==> src/rtl/xt_lb_arbiter_if.sv <==
// xt_lb_arbiter_if: requester and bridge signals of the low-speed bus arbiter.
interface xt_lb_arbiter_if #(
   parameter int REQ_NUM = 3,
   parameter int ADDR_W  = 8
);
   logic [REQ_NUM-1:0]             req_ren;
   logic [REQ_NUM-1:0]             req_wen;
   logic [REQ_NUM-1:0][ADDR_W-1:0] req_raddr;
   logic [REQ_NUM-1:0][ADDR_W-1:0] req_waddr;
   logic [REQ_NUM-1:0][31:0]       req_wdata;
   logic [REQ_NUM-1:0][1:0]        req_wwidth;
   logic [REQ_NUM-1:0]             req_ack;
   logic [31:0]                    req_rdata;
   logic                           req_err;
   logic                           br_ren;
   logic                           br_wen;
   logic [ADDR_W-1:0]              br_raddr;
   logic [ADDR_W-1:0]              br_waddr;
   logic [31:0]                    br_wdata;
   logic [1:0]                     br_wwidth;
   logic [31:0]                    br_rdata;
   logic                           br_idle;
   modport slave (
      input  req_ren, req_wen, req_raddr, req_waddr, req_wdata, req_wwidth, br_rdata, br_idle,
      output req_ack, req_rdata, req_err, br_ren, br_wen, br_raddr, br_waddr, br_wdata, br_wwidth
   );
   modport master (
      output req_ren, req_wen, req_raddr, req_waddr, req_wdata, req_wwidth, br_rdata, br_idle,
      input  req_ack, req_rdata, req_err, br_ren, br_wen, br_raddr, br_waddr, br_wdata, br_wwidth
   );
endinterface

==> src/rtl/xt_lb_arbiter.sv <==
// xt_lb_arbiter: round-robin arbiter serialising requesters onto one low-speed bridge.
// Define XT_LB_ARB_TIMEOUT_EN to add the bridge watchdog (req_err on expiry).
module xt_lb_arbiter #(
   parameter int REQ_NUM = 3,
   parameter int ADDR_W  = 8,
   parameter int TIMEOUT = 255
) (
   input logic               hb_clk,
   input logic               rst,
   xt_lb_arbiter_if.slave    bus_io
);
   localparam int PW = $clog2(REQ_NUM);
   typedef enum logic [2:0] {IDLE, ISSUE, WAIT_BUSY, WAIT_DONE, RESP} state_e;
   state_e             st_q;
   logic [PW-1:0]      rr_q, gnt_q, gnt_d;
   logic [REQ_NUM-1:0] pend, ack_q;
   logic [31:0]        rdata_q, wdata_q;
   logic               ren_q, wen_q;
   logic [ADDR_W-1:0]  raddr_q, waddr_q;
   logic [1:0]         wwidth_q;
   logic               done, tmo, to_hit;
   int                 j;
   assign pend = bus_io.req_ren | bus_io.req_wen;
   assign done = st_q == WAIT_DONE && bus_io.br_idle;
   assign tmo  = to_hit && !done;
   // Descending scan so the pending index closest after rr_q wins last.
   always_comb begin
      gnt_d = '0;
      j = 0;
      for (int k = REQ_NUM - 1; k >= 0; k--) begin
         j = int'(rr_q) + k;
         j = j >= REQ_NUM ? j - REQ_NUM : j;
         gnt_d = pend[j] ? PW'(j) : gnt_d;
      end
   end
   always_ff @(posedge hb_clk or posedge rst) begin
      if (rst) begin
         st_q     <= IDLE;
         rr_q     <= '0;
         gnt_q    <= '0;
         ack_q    <= '0;
         rdata_q  <= '0;
         ren_q    <= 1'b0;
         wen_q    <= 1'b0;
         raddr_q  <= '0;
         waddr_q  <= '0;
         wdata_q  <= '0;
         wwidth_q <= '0;
      end else begin
         ack_q <= '0;
         ren_q <= 1'b0;
         wen_q <= 1'b0;
         case (st_q)
            IDLE: if (bus_io.br_idle && |pend) begin
               gnt_q    <= gnt_d;
               ren_q    <= bus_io.req_ren[gnt_d];
               wen_q    <= bus_io.req_wen[gnt_d];
               raddr_q  <= bus_io.req_raddr[gnt_d];
               waddr_q  <= bus_io.req_waddr[gnt_d];
               wdata_q  <= bus_io.req_wdata[gnt_d];
               wwidth_q <= bus_io.req_wwidth[gnt_d];
               st_q     <= ISSUE;
            end
            ISSUE:     st_q <= WAIT_BUSY;
            WAIT_BUSY: st_q <= tmo ? RESP : bus_io.br_idle ? WAIT_BUSY : WAIT_DONE;
            WAIT_DONE: st_q <= done || tmo ? RESP : WAIT_DONE;
            RESP: begin
               rr_q <= gnt_q == PW'(REQ_NUM - 1) ? '0 : gnt_q + PW'(1);
               st_q <= IDLE;
            end
            default:   st_q <= IDLE;
         endcase
         if (done || tmo) begin
            rdata_q <= tmo ? '0 : bus_io.br_rdata;
            ack_q   <= REQ_NUM'(1) << gnt_q;
         end
      end
   end
`ifdef XT_LB_ARB_TIMEOUT_EN
   localparam int CW = $clog2(TIMEOUT + 1);
   logic [CW-1:0] cnt_q;
   logic          err_q;
   // Counter is 0 in ISSUE, so expiry lands the ack TIMEOUT cycles after ISSUE.
   assign to_hit = (st_q == WAIT_BUSY || st_q == WAIT_DONE) && cnt_q == CW'(TIMEOUT - 1);
   always_ff @(posedge hb_clk or posedge rst) begin
      if (rst) begin
         cnt_q <= '0;
         err_q <= 1'b0;
      end else begin
         cnt_q <= st_q == ISSUE || st_q == WAIT_BUSY || st_q == WAIT_DONE ? cnt_q + CW'(1) : '0;
         if (done || tmo) err_q <= tmo;
      end
   end
   assign bus_io.req_err = err_q;
`else
   assign to_hit = 1'b0;
   assign bus_io.req_err = 1'b0;
`endif
   assign bus_io.req_ack   = ack_q;
   assign bus_io.req_rdata = rdata_q;
   assign bus_io.br_ren    = ren_q;
   assign bus_io.br_wen    = wen_q;
   assign bus_io.br_raddr  = raddr_q;
   assign bus_io.br_waddr  = waddr_q;
   assign bus_io.br_wdata  = wdata_q;
   assign bus_io.br_wwidth = wwidth_q;
endmodule

==> src/flat_wrapper.sv <==
// flat-port wrapper written by rule: the top's interface ports become plain ports
module xt_lb_arbiter_flat 
#(
   parameter int REQ_NUM = 3,
   parameter int ADDR_W  = 8,
   parameter int TIMEOUT = 255
)
  (hb_clk, rst, bus_io_req_ren, bus_io_req_wen, bus_io_req_raddr, bus_io_req_waddr, bus_io_req_wdata, bus_io_req_wwidth, bus_io_br_rdata, bus_io_br_idle, bus_io_req_ack, bus_io_req_rdata, bus_io_req_err, bus_io_br_ren, bus_io_br_wen, bus_io_br_raddr, bus_io_br_waddr, bus_io_br_wdata, bus_io_br_wwidth);
  xt_lb_arbiter_if #(.REQ_NUM(REQ_NUM), .ADDR_W(ADDR_W)) bus_io_i ();
  input logic hb_clk;
  input logic rst;
  input wire logic [$bits(bus_io_i.req_ren)-1:0] bus_io_req_ren;
  input wire logic [$bits(bus_io_i.req_wen)-1:0] bus_io_req_wen;
  input wire logic [$bits(bus_io_i.req_raddr)-1:0] bus_io_req_raddr;
  input wire logic [$bits(bus_io_i.req_waddr)-1:0] bus_io_req_waddr;
  input wire logic [$bits(bus_io_i.req_wdata)-1:0] bus_io_req_wdata;
  input wire logic [$bits(bus_io_i.req_wwidth)-1:0] bus_io_req_wwidth;
  input wire logic [$bits(bus_io_i.br_rdata)-1:0] bus_io_br_rdata;
  input wire logic [$bits(bus_io_i.br_idle)-1:0] bus_io_br_idle;
  output wire logic [$bits(bus_io_i.req_ack)-1:0] bus_io_req_ack;
  output wire logic [$bits(bus_io_i.req_rdata)-1:0] bus_io_req_rdata;
  output wire logic [$bits(bus_io_i.req_err)-1:0] bus_io_req_err;
  output wire logic [$bits(bus_io_i.br_ren)-1:0] bus_io_br_ren;
  output wire logic [$bits(bus_io_i.br_wen)-1:0] bus_io_br_wen;
  output wire logic [$bits(bus_io_i.br_raddr)-1:0] bus_io_br_raddr;
  output wire logic [$bits(bus_io_i.br_waddr)-1:0] bus_io_br_waddr;
  output wire logic [$bits(bus_io_i.br_wdata)-1:0] bus_io_br_wdata;
  output wire logic [$bits(bus_io_i.br_wwidth)-1:0] bus_io_br_wwidth;
  assign bus_io_i.req_ren = bus_io_req_ren;
  assign bus_io_i.req_wen = bus_io_req_wen;
  assign bus_io_i.req_raddr = bus_io_req_raddr;
  assign bus_io_i.req_waddr = bus_io_req_waddr;
  assign bus_io_i.req_wdata = bus_io_req_wdata;
  assign bus_io_i.req_wwidth = bus_io_req_wwidth;
  assign bus_io_i.br_rdata = bus_io_br_rdata;
  assign bus_io_i.br_idle = bus_io_br_idle;
  assign bus_io_req_ack = bus_io_i.req_ack;
  assign bus_io_req_rdata = bus_io_i.req_rdata;
  assign bus_io_req_err = bus_io_i.req_err;
  assign bus_io_br_ren = bus_io_i.br_ren;
  assign bus_io_br_wen = bus_io_i.br_wen;
  assign bus_io_br_raddr = bus_io_i.br_raddr;
  assign bus_io_br_waddr = bus_io_i.br_waddr;
  assign bus_io_br_wdata = bus_io_i.br_wdata;
  assign bus_io_br_wwidth = bus_io_i.br_wwidth;
  xt_lb_arbiter #(.REQ_NUM(REQ_NUM), .ADDR_W(ADDR_W), .TIMEOUT(TIMEOUT)) u_core (.hb_clk(hb_clk), .rst(rst), .bus_io(bus_io_i));
endmodule
==> config.mk <==
export PLATFORM = asap7
export DESIGN_NAME = xt_lb_arbiter_flat
export DESIGN_NICKNAME = d
export VERILOG_FILES = /design/src/rtl/xt_lb_arbiter_if.sv /design/src/rtl/xt_lb_arbiter.sv /design/src/flat_wrapper.sv
export SDC_FILE = /design/constraint.sdc
export NUM_CORES = 1
export LEC_CHECK = 0
export BUFFER_PORTS_ARGS = -buffer_cell BUFx2_ASAP7_75t_R
export CORE_MARGIN = 1
export CORE_UTILIZATION = 50
export CORNER = TC
export CTS_CLUSTER_SIZE = 12
export DETAILED_ROUTE_END_ITERATION = 16
export PLACE_DENSITY = 0.92
export SLEW_MARGIN = 10
export SYNTH_ARGS = -nofsm -noshare
export SYNTH_HDL_FRONTEND = slang
export SYNTH_SLANG_ARGS = --single-unit
==> constraint.sdc <==
# times in ps, capacitances in fF
create_clock -name hb_clk -period 381 [get_ports hb_clk]
set_clock_uncertainty 5 [all_clocks]
set_input_delay 57.15 -clock hb_clk [delete_from_list [all_inputs] [get_ports hb_clk]]
set_output_delay 57.15 -clock hb_clk [all_outputs]
set_load 0.5 [all_outputs]
==> out/qor.txt, run 1 <==
Pin count of the biggest net entering global routing: 77
Seq/Total Area, Yosys: 43.9%
Worst-path cell chain: AND4x1 -> OA21x2 -> BUFx10 -> OAI21x1 -> OAI22x1
Largest area contributor in the netlist: DFFASRHQNx1
TritonRoute pass-1 iters: 4
Primary FF master, synth: DFFASRHQNx1
Critical path class: reg -> reg
Worst endpoint required time: 418 ps
Number of instances in the placed design: 970
Post-synthesis compound-gate area fraction: 39.8%
CP delay by family, top: compound AO/OA/AOI/OAI gates
Max-cap viol count: 0
CTS tree: done
Port Buffers: 277
Post-Syn Area: 81.2 sq um
Final Total Pwr: 1.52 mW
Vias post-DR: 6,656
RePlAce Congestion: 0.578
Critical path fanouts, max: 76
Clock Latency Late Sink: 65 ps
Chip height: 14.7 um
Post-CTS sizing: 0
Fin cells: 986
Total CTS buffers: 9
Syn-to-layout area delta: 31.8%
Fraction of registers with async set/reset: 100%
Die width: 14.7 um
Max VDD drop: 3810 uV
Sinks on Clock Net: 94
Antenna diodes: 0
Min-delay worst type: in -> reg
CP Launch Type: flop
Synthesis-stage register bit count: 94
Final ANT Viol Nets: 0
Die Area: 217 sq um
Syn Area/Cell: 0.149 sq um
Unrepaired setup endpoints after global routing: false
Worst-path clk slew: 29 ps
Status: finished, final reports clean
Xor/xnor cell area share of the yosys netlist: 0%
First-pass GRT wire length: 3150 um
Simple-Gate Fraction of Synth Area: 5.94%
Static Leak: 71.6 nW
Setup TNS: 0 ps
# IOs: 279
Dominant cell by count in the synthesized netlist: INVx1
Worst Path Buf+Inv: 1
Total GRT Usage: 11.4%
Share of post-route cells with drive strength above 1: 48.4%
Post-route DRC: 0
Period utilisation layout: 95.1%
Post-layout net count: 1,080
WHS Path Cells: 3
# fillers: 791
Core Rows: 46
Fmax: 2760 MHz
Vias/cell: 6.75
WL final: 2050 um
Synth area leaders: DFFASRHQNx1, OA21x2, AOI211x1, OAI22x1, OAI21x1
WL per Instance: 2.08 um
P per Cell Area: 14,200 mW/mm^2
Hold-fix buffers, CTS: 0
Critical path's slowest cell: DFFASRHQNx1
Gate Count Post-Synth: 544
Vias in the first global route: 6,464
Adder-Cell Fraction of Synth Area: 0%
Area share of the largest cell type after synthesis: 43.9%
Worst Tran Pin Value: 273 ps
Yosys cell types: 29
Max Slew Vio Count: 0
Total grt overflow: 0
YS warnings: 1
Starting density of the core: 51.5%
Minimum clock period: 362 ps
Critical path depth: 5
Relative slew slack: 14.8%
Slowest cell delay on critical path: 79 ps
Largest family of logic cells by synthesized area: compound AO/OA/AOI/OAI gates
Synth top cells by count: INVx1, DFFASRHQNx1, OA21x2
CTS Buffer Depth: 2
Post-CTS Setup Inserts: 0
CP Capture Type: flop
Register area: 35.6 sq um
H-tree depth: 3
CTS root buffer: BUFx4
CP Data Arrival Time: 400 ps
Core box area: 158 sq um
Number of DRC markers in iteration 0: 177
Final hold vios: 0
Post-detail-place hpwl: 1570 um
Multi-input gate area: 37.2 sq um
Reg2Reg Depth: 5
Endpoints failing setup: 0
==> layout make-up <==
class | instances | area share (%)
clock buffer | 11 | 0.994
multi-input combinational | 305 | 34.7
sequential | 94 | 33.3
timing repair buffer | 288 | 20.3
clock inverter | 5 | 0.395
inverter | 96 | 3.96
tap | 92 | 2.51
tie | 95 | 3.88
==> report_power, final <==
group          internal, mW  total, mW  leakage, nW  switching [mW]
Sequential            0.486      0.575         16.4          0.0882
Combinational         0.387      0.794         53.5           0.407
Clock                0.0543      0.156         1.70           0.101
==> cell families (layout without fill, tap and decap cells) <==
logic type | count (synthesis) | count (layout)
AND/OR/NAND/NOR | 53 | 53
AO/OA/AOI/OAI | 252 | 252
other | 2 | 95
flip-flops | 94 | 94
buffers and inverters | 143 | 400
==> metrics by stage <==
step	setup slack, ps	area [sq um]	hold slack (ps)	util [%]
after floorplan	70.5	85.3	49.8	-
after global placement	75.8	106	51.3	67.0
after detailed placement	73.8	106	51.9	67.0
after CTS	71.1	107	3.59	67.9
after global routing	47.4	107	0.757	67.9
final	18.6	107	5.64	67.9
==> routing by layer <==
| layer | wire length [um] | vias to the layer above | global-route usage [%] | part of all wire [%] |
|---|---|---|---|---|
| M5 | 210 | 0 | 6.53 | 10 |
| M2 | 638 | 3468 | 24.0 | 31 |
| M6 | 0 | 0 | 0 | 0 |
| M1 | - | 2456 | - | - |
| M3 | 917 | 537 | 21.4 | 45 |
| M7 | 0 | - | 0 | 0 |
| M4 | 283 | 195 | 4.60 | 14 |
==> flip-flops by register name, summed over array words and instances, names as in the netlist <==
name / cells
u_core.bus_io.br_raddr: 8
u_core.bus_io.br_ren: 1
u_core.bus_io.br_waddr: 8
u_core.bus_io.br_wdata: 32
u_core.bus_io.br_wen: 1
u_core.bus_io.br_wwidth: 2
u_core.bus_io.req_ack: 3
u_core.bus_io.req_rdata: 32
u_core.gnt_q: 2
u_core.rr_q: 2
u_core.st_q: 3
==> tightest hold or removal path: stages <==
cell     delay, ps
BUFx2           16
OAI21x1         12
OAI22x1          9
==> path summary, 6_finish.rpt <==
kind                                       startpoint  slack (ps)                                      end
max                        u_core.st_q[2]$_DFFE_PP0P_          19    u_core.bus_io.br_wdata[9]$_DFFE_PP0P_
min reg2reg                u_core.rr_q[1]$_DFFE_PP0P_          50               u_core.rr_q[1]$_DFFE_PP0P_
max in group asynchronous                         rst         243    u_core.bus_io.br_wdata[5]$_DFFE_PP0P_
max reg2reg                u_core.st_q[2]$_DFFE_PP0P_          19    u_core.bus_io.br_wdata[9]$_DFFE_PP0P_
min in group asynchronous                         rst          13  u_core.bus_io.req_rdata[18]$_DFFE_PP0P_
min                              bus_io_req_wdata[76]           6   u_core.bus_io.br_wdata[12]$_DFFE_PP0P_
==> layout by cell type, fill, tap and decap left out, drive strengths merged, types with 34 or more instances in the layout <==
cell type	netlist	layout
DFFASRHQN	94	94
OAI21	53	53
INV	96	101
OAI22	50	50
TIEHI	1	94
AOI211	50	50
BUF	47	299
OA21	88	88
OR2	34	34
No activity file was read; power rests on OpenSTA's default activity.
==> run 2, diff against run 1 <==
ABC_AREA = 1   (was unset)
PLACE_DENSITY = 0.9   (was 0.92)
==> run 2 against run 1 <==
Final area grew 17%. Clock power grew 17%. Non-clock buffer count grew 59. Critical path depth grew 3. Largest cell class unchanged. Critical endpoint is now u_core.bus_io.br_waddr[3]$_DFFE_PP0P_. First-iteration DRC count shrank 24%. Sequential share of layout area shrank 4.8 points.
==> out/qor.txt, run 2 <==
Status: finished, final reports clean (unchanged)
Seq/Total Area, Yosys: 37.7% (was 43.9%)
CTS Buffer Depth: 2 (unchanged)
Core box area: 185 sq um (was 158 sq um)
Die width: 15.7 um (was 14.7 um)
Flop pwr share: 27.7% (was 37.7%)
Post-Syn Area: 94.5 sq um (was 81.2 sq um)
Final hold vios: 0 (unchanged)
Yosys cell types: 27 (was 29)
Post-CTS sizing: 0 (unchanged)
CTS root buffer: BUFx4 (unchanged)
Fin cells: 1,217 (was 986)
Number of DRC markers in iteration 0: 134 (was 177)
Total CTS buffers: 9 (unchanged)
Clock Latency Late Sink: 68 ps (was 65 ps)
Syn-to-layout area delta: 32.4% (was 31.8%)
Synth area leaders: DFFASRHQNx1, OAI21x1, NAND2x1, NOR2x1, NAND3x1 (was DFFASRHQNx1, OA21x2, AOI211x1, OAI22x1, OAI21x1)
Max-cap viol count: 0 (unchanged)
CP Capture Type: flop (unchanged)
H-tree depth: 3 (unchanged)
Total GRT Usage: 11.7% (was 11.4%)
Syn Area/Cell: 0.132 sq um (was 0.149 sq um)
Synth top cells by count: OAI21x1, NAND2x1, INVx1 (was INVx1, DFFASRHQNx1, OA21x2)
CP Data Arrival Time: 385 ps (was 400 ps)
Starting density of the core: 51.0% (was 51.5%)
Max VDD drop: 8260 uV (was 3810 uV)
P per Cell Area: 15,700 mW/mm^2 (was 14,200 mW/mm^2)
Worst-path clk slew: 33 ps (was 29 ps)
Post-detail-place hpwl: 1790 um (was 1570 um)
Post-CTS Setup Inserts: 0 (unchanged)
Number of instances in the placed design: 1,151 (was 970)
Area share of the largest cell type after synthesis: 37.7% (was 43.9%)
Fraction of registers with async set/reset: 100% (unchanged)
Vias in the first global route: 7,486 (was 6,464)
Final ANT Viol Nets: 0 (unchanged)
Vias/cell: 6.39 (was 6.75)
Most frequent cells in the layout: BUFx2, OAI21x1, NAND2x1 (was BUFx2, INVx1, DFFASRHQNx1, TIEHIx1, OA21x2)
Final WS setup: 39.0 ps (was 18.6 ps)
Worst Tran Pin Value: 179 ps (was 273 ps)
# fillers: 942 (was 791)
Sinks on Clock Net: 94 (unchanged)
Chip height: 15.7 um (was 14.7 um)
TritonRoute pass-1 iters: 3 (was 4)
Internal: 1.03 mW (was 0.927 mW)
Primary FF master, synth: DFFASRHQNx1 (unchanged)
Sw power: 0.940 mW (was 0.597 mW)
Critical path's slowest cell: DFFASRHQNx1 (unchanged)
Largest area contributor in the netlist: DFFASRHQNx1 (unchanged)
Crit path top cell by count: OAI21x1
RePlAce Congestion: 0.569 (was 0.578)
Endpoints failing setup: 0 (unchanged)
Synthesis-stage register bit count: 94 (unchanged)
Max Slew Vio Count: 0 (unchanged)
Antenna diodes: 0 (unchanged)
Relative slew slack: 44.1% (was 14.8%)
Core Rows: 50 (was 46)
Critical path fanouts, max: 54 (was 76)
Critical path class: reg -> reg (unchanged)
DR WL M3: 1170 um (was 917 um)
Fmax: 2920 MHz (was 2760 MHz)
Most common cell after layout, fill and taps aside: BUFx2 (unchanged)
Total grt overflow: 0 (unchanged)
First-pass GRT wire length: 3690 um (was 3150 um)
Static Leak: 81.6 nW (was 71.6 nW)
Min-delay worst type: in -> reg (unchanged)
Setup TNS: 0 ps (unchanged)
M4 Routed Length: 308 um (was 283 um)
Vias post-DR: 7,777 (was 6,656)
Clock share of power: 9.3% (was 10.2%)
Placed cell areas: 119 sq um (was 106 sq um)
Worst-path cell chain: INVx2 -> NAND2x1 -> AOI21x1 -> NOR2x1 -> NAND3x2 -> BUFx6f -> OAI21x1 -> OAI21x1 (was AND4x1 -> OA21x2 -> BUFx10 -> OAI21x1 -> OAI22x1)
Port Buffers: 277 (unchanged)
Slowest cell delay on critical path: 93 ps (was 79 ps)
Minimum clock period: 342 ps (was 362 ps)
Final Cell Area: 125 sq um (was 107 sq um)
Sw Ratio: 47.8% (was 39.2%)
CP Launch Type: flop (unchanged)
Post-layout net count: 1,303 (was 1,080)
WL per Instance: 1.95 um (was 2.08 um)
Unrepaired setup endpoints after global routing: false (unchanged)
Period utilisation layout: 89.8% (was 95.1%)
Dominant cell by count in the synthesized netlist: OAI21x1 (was INVx1)
Post-route DRC: 0 (unchanged)
# IOs: 279 (unchanged)
Combinational Power Share: 63.0% (was 52.1%)
CTS tree: done (unchanged)
Gate Count Post-Synth: 714 (was 544)
Final Total Pwr: 1.97 mW (was 1.52 mW)
M2 Routed Length: 712 um (was 638 um)
Share of post-route cells with drive strength above 1: 33.8% (was 48.4%)
YS warnings: 1 (unchanged)
WL final: 2380 um (was 2050 um)
Pre-CTS setup slack: 67.6 ps (was 73.8 ps)
Pin count of the biggest net entering global routing: 55 (was 77)
Worst endpoint required time: 424 ps (was 418 ps)
Die Area: 248 sq um (was 217 sq um)
==> run 2: changes by cell type after synthesis, sizes merged, moves of 6 or more <==
| cell | previous run | this run |
|---|---|---|
| AO21 | 6 | 37 |
| AOI211 | 50 | 0 |
| BUF | 47 | 53 |
| INV | 96 | 102 |
| NAND2 | 2 | 107 |
| NAND3 | 0 | 51 |
| NOR2 | 6 | 94 |
| OA21 | 88 | 0 |
| OAI21 | 53 | 155 |
| OAI22 | 50 | 0 |
| OR2 | 34 | 1 |
==> run 2: stage by stage <==
stage / utilization, % / hold WS (ps)
after floorplan: - / 59.2
after global placement: 64.4 / 66.7
after detailed placement: 64.4 / 66.7
after CTS: 67.1 / 0.0393
after global routing: 67.6 / 0.0845
final: 67.6 / 0.518
==> run 2: kinds of logic after synthesis <==
family	share of synthesized area [%]
xor+xnor	0.355
simple gates	28.6
buf+inv	10.0
other cells	0.0926
flops	37.7
compound gates	23.2
==> run 2: area by class of cell <==
class	count	area, sq um	area share [%]
Clock inverter	6	1.15	0.921
Inverter	102	4.59	3.67
Multi-Input combinational cell	463	49.3	39.4
Timing Repair Buffer	347	26.2	21.0
Tap cell	100	2.92	2.33
Clock buffer	10	1.12	0.897
Sequential cell	94	35.6	28.5
Tie cell	95	4.16	3.32
==> run 2: power groups by stage <==
| stage | combinational (mW) | sequential (mW) | clock [mW] |
|---|---|---|---|
| CTS | 1.23 | 0.544 | 0.185 |
| detailed placement | 1.22 | 0.553 | 0 |
| global route | 1.30 | 0.552 | 0.193 |
| finish | 1.24 | 0.545 | 0.183 |
| floorplan | 0.992 | 0.543 | 0 |
| global placement | 1.21 | 0.550 | 0 |
==> run 2: critical path, delay by kind of cell (launching register included) <==
kind            cells  cell delay, ps
compound gates      3              61
buf+inv             2              61
flops               1              93
simple gates        3              53
==> run 2: worst paths after layout <==
kind                       depth (start not counted)                                     end                                  start  slack (ps)
max reg2reg                                        8   u_core.bus_io.br_waddr[3]$_DFFE_PP0P_             u_core.rr_q[1]$_DFFE_PP0P_          39
max                                                8   u_core.bus_io.br_waddr[3]$_DFFE_PP0P_             u_core.rr_q[1]$_DFFE_PP0P_          39
max in group asynchronous                          4   u_core.bus_io.br_wdata[8]$_DFFE_PP0P_                                    rst         269
min                                                3  u_core.bus_io.br_wdata[30]$_DFFE_PP0P_                   bus_io_req_wdata[94]         0.5
min reg2reg                                        3   u_core.bus_io.br_wdata[5]$_DFFE_PP0P_  u_core.bus_io.br_wdata[5]$_DFFE_PP0P_          65
min in group asynchronous                          3   u_core.bus_io.br_waddr[6]$_DFFE_PP0P_                                    rst          10
==> run 2: layer usage <==
layer | vias to the layer above | GRT usage, % | part of all wire (%)
M1 | 2943 | - | -
M2 | 3990 | 24.0 | 30
M3 | 648 | 23.7 | 49
M4 | 196 | 3.80 | 13
M5 | 0 | 5.79 | 8.0
M6 | 0 | 0 | 0
M7 | - | 0 | 0
==> run 2: repair_timing <==
item / CTS / global route
hold endpoints to repair: 57 / 13
setup endpoints to repair: 0 / 0
hold buffers: 37 / 13
==> run 3, diff against run 2 <==
clock period = 320 ps   (was 381 ps; I/O delays follow)
==> run 3 against run 2 <==
The flow now finishes with violations (negative setup slack). Fmax increased by 5.4%. Via count grew 4.0%. Largest power group unchanged. Largest cell class unchanged. Clock power rose by 13%. Routed wire length increased by 6.0%. Die area stayed put. Final area up 3.4%. Sequential cell count unchanged. Final cell count up 3.3%. Non-clock buffer count increased by 40. First-iteration DRC count is 81% higher. Combinational power rose by 23%. Critical path depth down 1.
==> out/qor.txt, run 3 (same netlist as run 2, synthesis figures left out) <==
Slowest cell delay on critical path: 89 ps (was 93 ps)
Critical path's slowest cell: DFFASRHQNx1 (unchanged)
Post-route DRC: 0 (unchanged)
Status: finished, violations left (was finished, final reports clean)
Period utilisation layout: 101% (was 89.8%)
Worst hold margin: 2.68 ps (was 0.518 ps)
Chip height: 15.7 um (unchanged)
WL final: 2520 um (was 2380 um)
Worst Path Buf+Inv: 1 (was 2)
H-tree depth: 3 (unchanged)
Highest metal layer with signal wires: M5 (unchanged)
CTS Buffer Depth: 2 (unchanged)
Die Area: 248 sq um (unchanged)
Placed cell areas: 120 sq um (was 119 sq um)
Antenna diodes: 0 (unchanged)
Die width: 15.7 um (unchanged)
Hold Startpoint: bus_io_req_wdata[0] (was bus_io_req_wdata[94])
Number of DRC markers in iteration 0: 243 (was 134)
Worst endpoint required time: 377 ps (was 424 ps)
CTS root buffer: BUFx4 (unchanged)
Pre-CTS setup slack: 9.89 ps (was 67.6 ps)
Worst Setup SP: u_core.rr_q[1]$_DFFE_PP0P_ (unchanged)
Max VDD drop: 7100 uV (was 8260 uV)
CP Data Arrival Time: 381 ps (was 385 ps)
Max-cap viol count: 0 (unchanged)
Post-layout net count: 1,343 (was 1,303)
Worst Setup EP: u_core.bus_io.br_waddr[6]$_DFFE_PP0P_ (was u_core.bus_io.br_waddr[3]$_DFFE_PP0P_)
Most frequent cells in the layout: BUFx2, OAI21x1, NAND2x1 (unchanged)
Worst-path clk slew: 35 ps (was 33 ps)
Reg2reg end: u_core.bus_io.br_waddr[6]$_DFFE_PP0P_ (was u_core.bus_io.br_waddr[3]$_DFFE_PP0P_)
Final Cell Area: 129 sq um (was 125 sq um)
Min-delay worst type: in -> reg (unchanged)
M4 Routed Length: 291 um (was 308 um)
Total GRT Usage: 12.3% (was 11.7%)
Max Slew Vio Count: 0 (unchanged)
Vias post-DR: 8,085 (was 7,777)
Starting density of the core: 51.0% (unchanged)
Setup TNS: -25.0 ps (was 0 ps)
Failing checks: negative setup slack
Reg-to-Reg Start: u_core.rr_q[1]$_DFFE_PP0P_ (unchanged)
# fillers: 881 (was 942)
CTS tree: done (unchanged)
Clock Latency Late Sink: 67 ps (was 68 ps)
Pin count of the biggest net entering global routing: 69 (was 55)
# IOs: 279 (unchanged)
Critical path depth: 7 (was 8)
Critical path fanouts, max: 53 (was 54)
Core Rows: 50 (unchanged)
R2r setup slk: -4 ps (was 39 ps)
CP Launch Type: flop (unchanged)
Final ANT Viol Nets: 0 (unchanged)
DR WL M3: 1310 um (was 1170 um)
M2 Routed Length: 756 um (was 712 um)
Vias/cell: 6.43 (was 6.39)
Total grt overflow: 0 (unchanged)
Total CTS buffers: 9 (unchanged)
TritonRoute pass-1 iters: 4 (was 3)
RePlAce Congestion: 0.580 (was 0.569)
P per Cell Area: 18,400 mW/mm^2 (was 15,700 mW/mm^2)
Relative slew slack: 46.3% (was 44.1%)
First-pass GRT wire length: 3920 um (was 3690 um)
Worst-path cell chain: NOR2x1 -> OAI21x1 -> BUFx10 -> NAND3x2 -> NAND2x1 -> NOR2x1 -> OAI21x1 (was INVx2 -> NAND2x1 -> AOI21x1 -> NOR2x1 -> NAND3x2 -> BUFx6f -> OAI21x1 -> OAI21x1)
Worst Tran Pin Value: 172 ps (was 179 ps)
Syn-to-layout area delta: 36.9% (was 32.4%)
Final WS setup: -4.49 ps (was 39.0 ps)
Core box area: 185 sq um (unchanged)
Static Leak: 86.1 nW (was 81.6 nW)
CP delay by family, top: simple AND/OR/NAND/NOR gates (was flip-flops)
Fmax: 3080 MHz (was 2920 MHz)
Vias in the first global route: 7,894 (was 7,486)
CP Capture Type: flop (unchanged)
WL per Instance: 2.01 um (was 1.95 um)
Final hold vios: 0 (unchanged)
Reg2Reg Depth: 7 (was 8)
Share of post-route cells with drive strength above 1: 36.6% (was 33.8%)
Endpoints failing setup: 9 (was 0)
Port Buffers: 277 (unchanged)
Critical path class: reg -> reg (unchanged)
Fin cells: 1,257 (was 1,217)
Number of instances in the placed design: 1,155 (was 1,151)
Most common cell after layout, fill and taps aside: BUFx2 (unchanged)
Sinks on Clock Net: 94 (unchanged)
Minimum clock period: 324 ps (was 342 ps)
Post-detail-place hpwl: 1800 um (was 1790 um)
-- run 3: cell count changes in the layout (fill, tap and decap cells not counted), sizes merged --
cell	delta
BUF	+39
CKINVDC	+1
-- run 3: report_power, final --
group / switching [mW] / internal, mW
registers: 0.0866 / 0.560
clock network: 0.141 / 0.0663
logic: 0.917 / 0.610
total: 1.14 / 1.24
-- run 3: layout make-up --
class	count	area, sq um	share of cell area (%)
Tie cell	95	4.16	3.21
Inverter	102	4.61	3.56
Clock buffer	9	0.919	0.710
Tap cell	100	2.92	2.25
Multi-Input combinational cell	463	50.1	38.7
Sequential cell	94	35.6	27.5
Timing Repair Buffer	387	29.7	22.9
Clock inverter	7	1.39	1.07
-- run 3: how the worst min path moves through the flow --
stage	endpoint	slack (ps)	depth (start not counted)
2_1_floorplan	u_core.bus_io.br_ren$_DFF_PP0_	50	2
3_3_place_gp	u_core.bus_io.br_waddr[6]$_DFFE_PP0P_	67	3
3_5_place_dp	u_core.bus_io.br_raddr[7]$_DFFE_PP0P_	66	3
4_1_cts	u_core.st_q[0]$_DFFE_PP0P_	2	3
5_1_grt	u_core.bus_io.br_wdata[0]$_DFFE_PP0P_	0.7	5
6_report	u_core.bus_io.br_wdata[0]$_DFFE_PP0P_	3	5
-- run 3: repair_timing --
| action | 4_1_cts | 5_1_grt |
|---|---|---|
| hold endpoints to repair | 114 | 0 |
| hold buffers | 85 | 0 |
| setup buffers | 0 | 1 |
| endpoints found under the setup margin | 0 | 41 |
| resized for setup | 0 | 10 |
-- run 3: worst reg2reg max path: cells and delay by family (launching register included) --
| kind | cells | stage delay, ps |
|---|---|---|
| simple gates | 4 | 156 |
| buf+inv | 1 | 39 |
| compound gates | 2 | 30 |
| flops | 1 | 89 |
-- run 3: routing by layer --
| layer | vias to the layer above | global-route usage, % |
|---|---|---|
| M7 | - | 0 |
| M4 | 198 | 3.62 |
| M2 | 4170 | 25.3 |
| M3 | 698 | 26.4 |
| M5 | 0 | 4.78 |
| M1 | 3019 | - |
| M6 | 0 | 0 |
-- run 3: stage by stage --
step / util [%] / total power, mW
floorplan: - / 1.83
global placement: 64.7 / 2.11
detailed placement: 64.7 / 2.13
CTS: 69.3 / 2.35
global route: 69.9 / 2.47
finish: 69.9 / 2.38
